[config.mk]
export PLATFORM = ihp-sg13g2
export DESIGN_NAME = fetch_buffer
export DESIGN_NICKNAME = d
export VERILOG_FILES = /design/src/rtl/fetch_buffer.sv
export SDC_FILE = /design/constraint.sdc
export NUM_CORES = 2
export LEC_CHECK = 0
export ABC_CLOCK_PERIOD_IN_PS = 2580
export BUFFER_PORTS_ARGS = -buffer_cell sg13g2_buf_1
export CAP_MARGIN = 40
export CORE_UTILIZATION = 41
export CTS_CLUSTER_DIAMETER = 60
export CTS_CLUSTER_SIZE = 6
export DETAILED_ROUTE_END_ITERATION = 12
export SLEW_MARGIN = 20
export SYNTH_ARGS = -nofsm -noshare
export SYNTH_HDL_FRONTEND = slang
export SYNTH_SLANG_ARGS = --single-unit
[constraint.sdc]
create_clock -name clock -period 2.58 [get_ports clock]
set_clock_uncertainty 0.05 [all_clocks]
set_input_delay 0.258 -clock clock [delete_from_list [all_inputs] [get_ports clock]]
set_output_delay 0.258 -clock clock [all_outputs]
set_load 0.02 [all_outputs]
[src/rtl/fetch_buffer.sv]
// fetch_buffer: fetch PC + I-cache request + circular instruction queue feeding 3-way dispatch.
// Optional WFI fetch halt enabled by defining FETCH_HALT_STOP_EN.
package fetch_buffer_pkg;
  typedef struct packed {
    logic [31:0] inst;
    logic [31:0] pc;
    logic [31:0] npc;
    logic        valid;
  } fetch_dispatch_packet_t;
endpackage

module fetch_buffer
  import fetch_buffer_pkg::*;
#(
  parameter int          WIDTH    = 3,
  parameter int          DEPTH    = 8,
  parameter logic [31:0] RESET_PC = 32'h0
) (
  input  logic                                  clock,
  input  logic                                  reset,
  input  logic                                  squash,
  input  logic [31:0]                           target_pc,
  output logic                                  icache_req_valid,
  output logic [31:0]                           icache_req_addr,
  input  logic                                  icache_rsp_valid,
  input  logic [63:0]                           icache_rsp_data,
  input  logic [$clog2(WIDTH+1)-1:0]            dispatch_num,
  output fetch_dispatch_packet_t [WIDTH-1:0]    fetch_packet_out,
  output logic [$clog2(DEPTH+1)-1:0]            free_slots
);
  localparam int PW = $clog2(DEPTH);
  localparam int CW = $clog2(DEPTH+1);
  localparam logic [31:0] WFI = 32'h10500073;
  logic [31:0] pc;
  logic [PW-1:0] head, tail, tail_p1;
  logic [CW-1:0] count, deq;
  logic [31:0] inst_q [DEPTH];
  logic [31:0] pc_q [DEPTH];
  logic [31:0] lo, hi, first_inst;
  logic [1:0] enq;
  logic two, req, hit, cut, stopped;
`ifdef FETCH_HALT_STOP_EN
  // A WFI in the low word drops the high word; any enqueued WFI stops fetch until redirect.
  assign cut = two && lo == WFI;
  always_ff @(posedge clock or posedge reset)
    if (reset) stopped <= 1'b0;
    else if (squash) stopped <= 1'b0;
    else if (hit && (first_inst == WFI || (two && !cut && hi == WFI))) stopped <= 1'b1;
`else
  assign cut = 1'b0;
  assign stopped = 1'b0;
`endif
  always_comb begin
    lo = icache_rsp_data[31:0];
    hi = icache_rsp_data[63:32];
    two = !pc[2];
    first_inst = two ? lo : hi;
    req = !squash && !stopped && (CW'(DEPTH) - count >= CW'(2));
    hit = req && icache_rsp_valid;
    enq = !hit ? 2'd0 : (two && !cut) ? 2'd2 : 2'd1;
    deq = (CW'(dispatch_num) > count) ? count : CW'(dispatch_num);
    tail_p1 = tail + PW'(1);
  end
  assign icache_req_valid = req && !reset;
  assign icache_req_addr = {pc[31:3], 3'b000};
  assign free_slots = CW'(DEPTH) - count;
  always_ff @(posedge clock or posedge reset)
    if (reset) begin
      pc <= RESET_PC;
      head <= '0;
      tail <= '0;
      count <= '0;
    end else if (squash) begin
      pc <= target_pc;
      head <= '0;
      tail <= '0;
      count <= '0;
    end else begin
      if (hit) pc <= pc + (two ? 32'd8 : 32'd4);
      tail <= tail + PW'(enq);
      head <= head + PW'(deq);
      count <= count + CW'(enq) - deq;
    end
  always_ff @(posedge clock)
    if (hit) begin
      inst_q[tail] <= first_inst;
      pc_q[tail] <= pc;
      if (enq == 2'd2) begin
        inst_q[tail_p1] <= hi;
        pc_q[tail_p1] <= pc + 32'd4;
      end
    end
  for (genvar i = 0; i < WIDTH; i++) begin : g_slot
    logic [PW-1:0] idx;
    assign idx = head + PW'(i);
    assign fetch_packet_out[i] = (CW'(i) < count) ? {inst_q[idx], pc_q[idx], pc_q[idx] + 32'd4, 1'b1} : '0;
  end
endmodule

==> results.toml <==
[setup_path]
critical_path_required_ns = 2.27
timing.reg2reg.worst_path_depth = 11
worst_setup_path_endpoint = "fetch_packet_out[223]"
worst-path-max-fanout = 8
setup.reg_to_reg.worst_slack_ns = 0.34
cp_cell_instances = "buf_16, buf_16, buf_16, buf_1, mux4_1, nand3_1, and2_2, or4_1, nor4_2, buf_8, buf_8, nand3_1, nand2b_1, and3_1, buf_8"
crit_path_start_kind = "flip-flop"
crit_start = "head[0]"
r2r-start = "count[1]"
r2r_end = "pc[4]"
timing.critical_path.to_type = "output pin"
cp_slowest_cell = "sg13g2_or4_1"
slowest_delay_ns = 0.28
ws_path_type = "flip-flop to output pin"
cp.arrival_ns = 2.41

[logic_synthesis]
synth.largest_area_cell = "sg13g2_dfrbpq_1"
syn_area_sq_mm = 0.0702
yosysSeqAreaShare_pct = 38.7
synth_top_flop_cell = "sg13g2_dfrbpq_1"
synth_top_area_share_pct = 38.7
synth.distinct_cells = 37
synth.top_cells.by_area = "sg13g2_dfrbpq_1 (39%), sg13g2_mux2_1 (22%), sg13g2_mux4_1 (17%), sg13g2_nand2_1 (3.2%), sg13g2_buf_1 (2.5%)"
ys.warnings.count = 1
syn_inst = 3369
synth_seq_cells = 554
synthesis.area_per_instance_sq_um = 20.8

[route]
maxUsedRoutingLayer = "Metal5"
antenna_left = 0
wire_length_on_metal4_mm = 4.72
routed_via_density = 6.41
detail_route.iter0.violations = 1784
detailroute.via_count = 30100
first_pass_iters = 5
route.detailed.drc = 0
metal3_length_mm = 77.9
wirelength_mm = 176
wl_per_cell_um = 37.5
route.layer.metal2.wl_mm = 93.3

[placement]
final_estimated_routing_congestion_in_global_placement = 0.516
place_ws_ns = -0.131
hpwlAfterDp_mm = 137
dp.cells = 4376
buffer_ports.inserted = 426

[floorplanning]
floorplan.initialDensity_pct = 41.2
die_area_sq_mm = 0.201
die-height_um = 449
io_pins = 430
floorplan.core_area_sq_mm = 0.170
floorplan.tapcells = 0
dieWidth_um = 449
floorplan.rows = 109

[clocking]
cts.clk_slew.worst_paths_ns = 0.02
cts_tree = "done"
cts.sink_count = 554
cts.root.buffer_cell = "sg13g2_buf_16"
max-clock-path-buffers = 3
clock_tree.htree_level_count = 4
clk_latency_ns = 0.36
cts_buffers = 121

[grt]
grt.overflow.total = 0
maximum_number_of_pins_on_one_net_before_global_route_repair = 17
global_route_wire_length_before_repair_mm = 254
antenna_found_initial = 0
track_usage_pct = 11.0
first_global_vias = 30700

[timing]
setup_total_negative_slack_ns = -2.75
fin_crit_ns = 2.71
final_report_hold_violation_count = 0
finalCritPeriodShare_pct = 105
maximum_frequency_from_static_timing_analysis_mhz = 369
finalMaxSlewViolations = 0
slew-limit-headroom_pct = 82.6
timing.final.ws_setup_ns = -0.133
rsz0062_at_grt = "true"
worstMarginPinSlew_ns = 0.436
setup_violations = 42
drv_fanout = 1

[power]
power.switching_fraction_pct = 31.5
power.leakage_uw = 5.90
power.share.clock_pct = 21.4
part_of_the_total_power_dissipated_in_sequential_elements_pct = 35.5
power.density_mw_per_mm2 = 577
total_power_uw = 49800
largest_vdd_supply_drop_v = 0.00978
internal_power_uw = 34100
switchingPower_uw = 15700
pwr-share-comb_pct = 43.0

[final_layout]
fillCellCount = 9258
register_area_sq_mm = 0.0271
antenna_cells = 0
area.growth.synth_to_final_pct = 23.0
layout-drive-gt1-share_pct = 12.3
design.final.nets = 4755
final_core_utilization_pct = 50.7
multi_input_comb_area_sq_mm = 0.0381
count_of_placed_standard_cells_in_the_final_layout_fillers_left_out = 4690

[outcome]
status = "finished with violations"
violations = "fanout limit, setup timing"

[hold_path]
timing.hold.worst.class = "input port to flip-flop"

[flow_run]
max_cap_viol_count = 0
## cell families (layout without fill, tap and decap cells)
logic type,count (synthesis),in the layout,share of synthesized area (%)
buffers and inverters,510,1318,7.47
multiplexers,1166,1166,39.0
flip-flops,554,554,38.7
other,2,515,0.0207
AND/OR/NAND/NOR,784,784,9.62
AO/OA/AOI/OAI,300,300,4.09
XOR/XNOR,53,53,1.10
## cell type report
cell class | count | share of cell area, %
Sequential cell | 554 | 31.4
Inverter | 40 | 0.254
Timing Repair Buffer | 1118 | 12.8
Clock inverter | 27 | 0.235
Tie cell | 515 | 4.33
Multi-Input combinational cell | 2303 | 44.1
Clock buffer | 133 | 6.89
## metrics by stage
step                      cell area [sq um]  hold WS [ns]
after floorplan                       73900         0.222
after global placement                77100         0.233
after detailed placement              77100         0.239
after CTS                             85200       0.00345
after global routing                  86300        0.0234
final                                 86300        0.0953
## how the worst min path moves through the flow
stage	start	to	slack (ns)	cells past startpoint
floorplan	pc_q[3][21]	pc_q[3][21]	0.22	2
global route	target_pc[18]	pc[18]	0.02	3
global placement	pc_q[3][5]	pc_q[3][5]	0.23	2
CTS	target_pc[6]	pc[6]	0.003	3
finish	target_pc[18]	pc[18]	0.1	3
detailed placement	pc_q[4][29]	pc_q[4][29]	0.24	2
## worst max-delay path, delay by kind of cell (launching register included)
kind	cells	cell delay [ns]
multiplexers	1	0.20
AND/OR/NAND/NOR	7	0.99
buffers and inverters	7	0.63
flip-flops	1	0.22
## synthesized netlist by cell type (5+ instances only)
master,number
sg13g2_mux2_1,854
sg13g2_dfrbpq_1,554
sg13g2_mux4_1,312
sg13g2_nand2_1,307
sg13g2_buf_1,240
sg13g2_a21oi_1,141
sg13g2_nor2_1,122
sg13g2_o21ai_1,112
sg13g2_buf_2,108
sg13g2_and2_1,76
sg13g2_buf_4,73
sg13g2_nor2b_1,69
sg13g2_buf_8,45
sg13g2_inv_1,40
sg13g2_nand3_1,36
sg13g2_and3_1,35
sg13g2_nand2b_1,35
sg13g2_nor3_1,32
sg13g2_xnor2_1,32
sg13g2_a21o_1,22
sg13g2_xor2_1,21
sg13g2_nand4_1,19
sg13g2_a22oi_1,18
sg13g2_or2_1,11
sg13g2_and4_1,10
sg13g2_nor3_2,10
sg13g2_a221oi_1,7
sg13g2_and3_2,6
sg13g2_nor4_2,5
## state kept, by name (all words and copies together), names as in the netlist
register and count:
inst_q 256, head 3, pc_q 256, tail 3, count 4, pc 32
## per-layer routing
layer / global-route usage, % / up-vias
Metal5: 0 / -
Metal4: 0.159 / 6
Metal3: 17.6 / 715
Metal2: 27.1 / 14300
Metal1: - / 15000
## cells in the final DEF, fill, tap and decap left out, types with 74 or more instances in the layout
master | synthesis | final
sg13g2_buf_16 | 4 | 139
sg13g2_buf_1 | 240 | 762
sg13g2_mux4_1 | 312 | 312
sg13g2_o21ai_1 | 112 | 112
sg13g2_mux2_1 | 854 | 831
sg13g2_nor2_1 | 122 | 115
sg13g2_nand2_1 | 307 | 289
sg13g2_buf_2 | 108 | 169
sg13g2_a21oi_1 | 141 | 136
sg13g2_tiehi | 1 | 512
sg13g2_dfrbpq_1 | 554 | 551
sg13g2_buf_8 | 45 | 102
sg13g2_and2_1 | 76 | 74
## power groups by stage
stage	Combinational [uW]	Sequential (uW)	Clock [uW]
floorplan	15200	16800	0
global placement	20100	17700	0
detailed placement	20200	17800	0
CTS	21100	17700	10700
global route	22900	18000	11100
finish	21400	17700	10700
## repair_timing
action	CTS	global route
setup buffers	79	59
endpoints found under the hold margin	28	1
endpoints found under the setup margin	177	138
pin swaps	36	40
resized for setup	213	136
hold buffers	28	1
(Power assumes the default switching activity.)
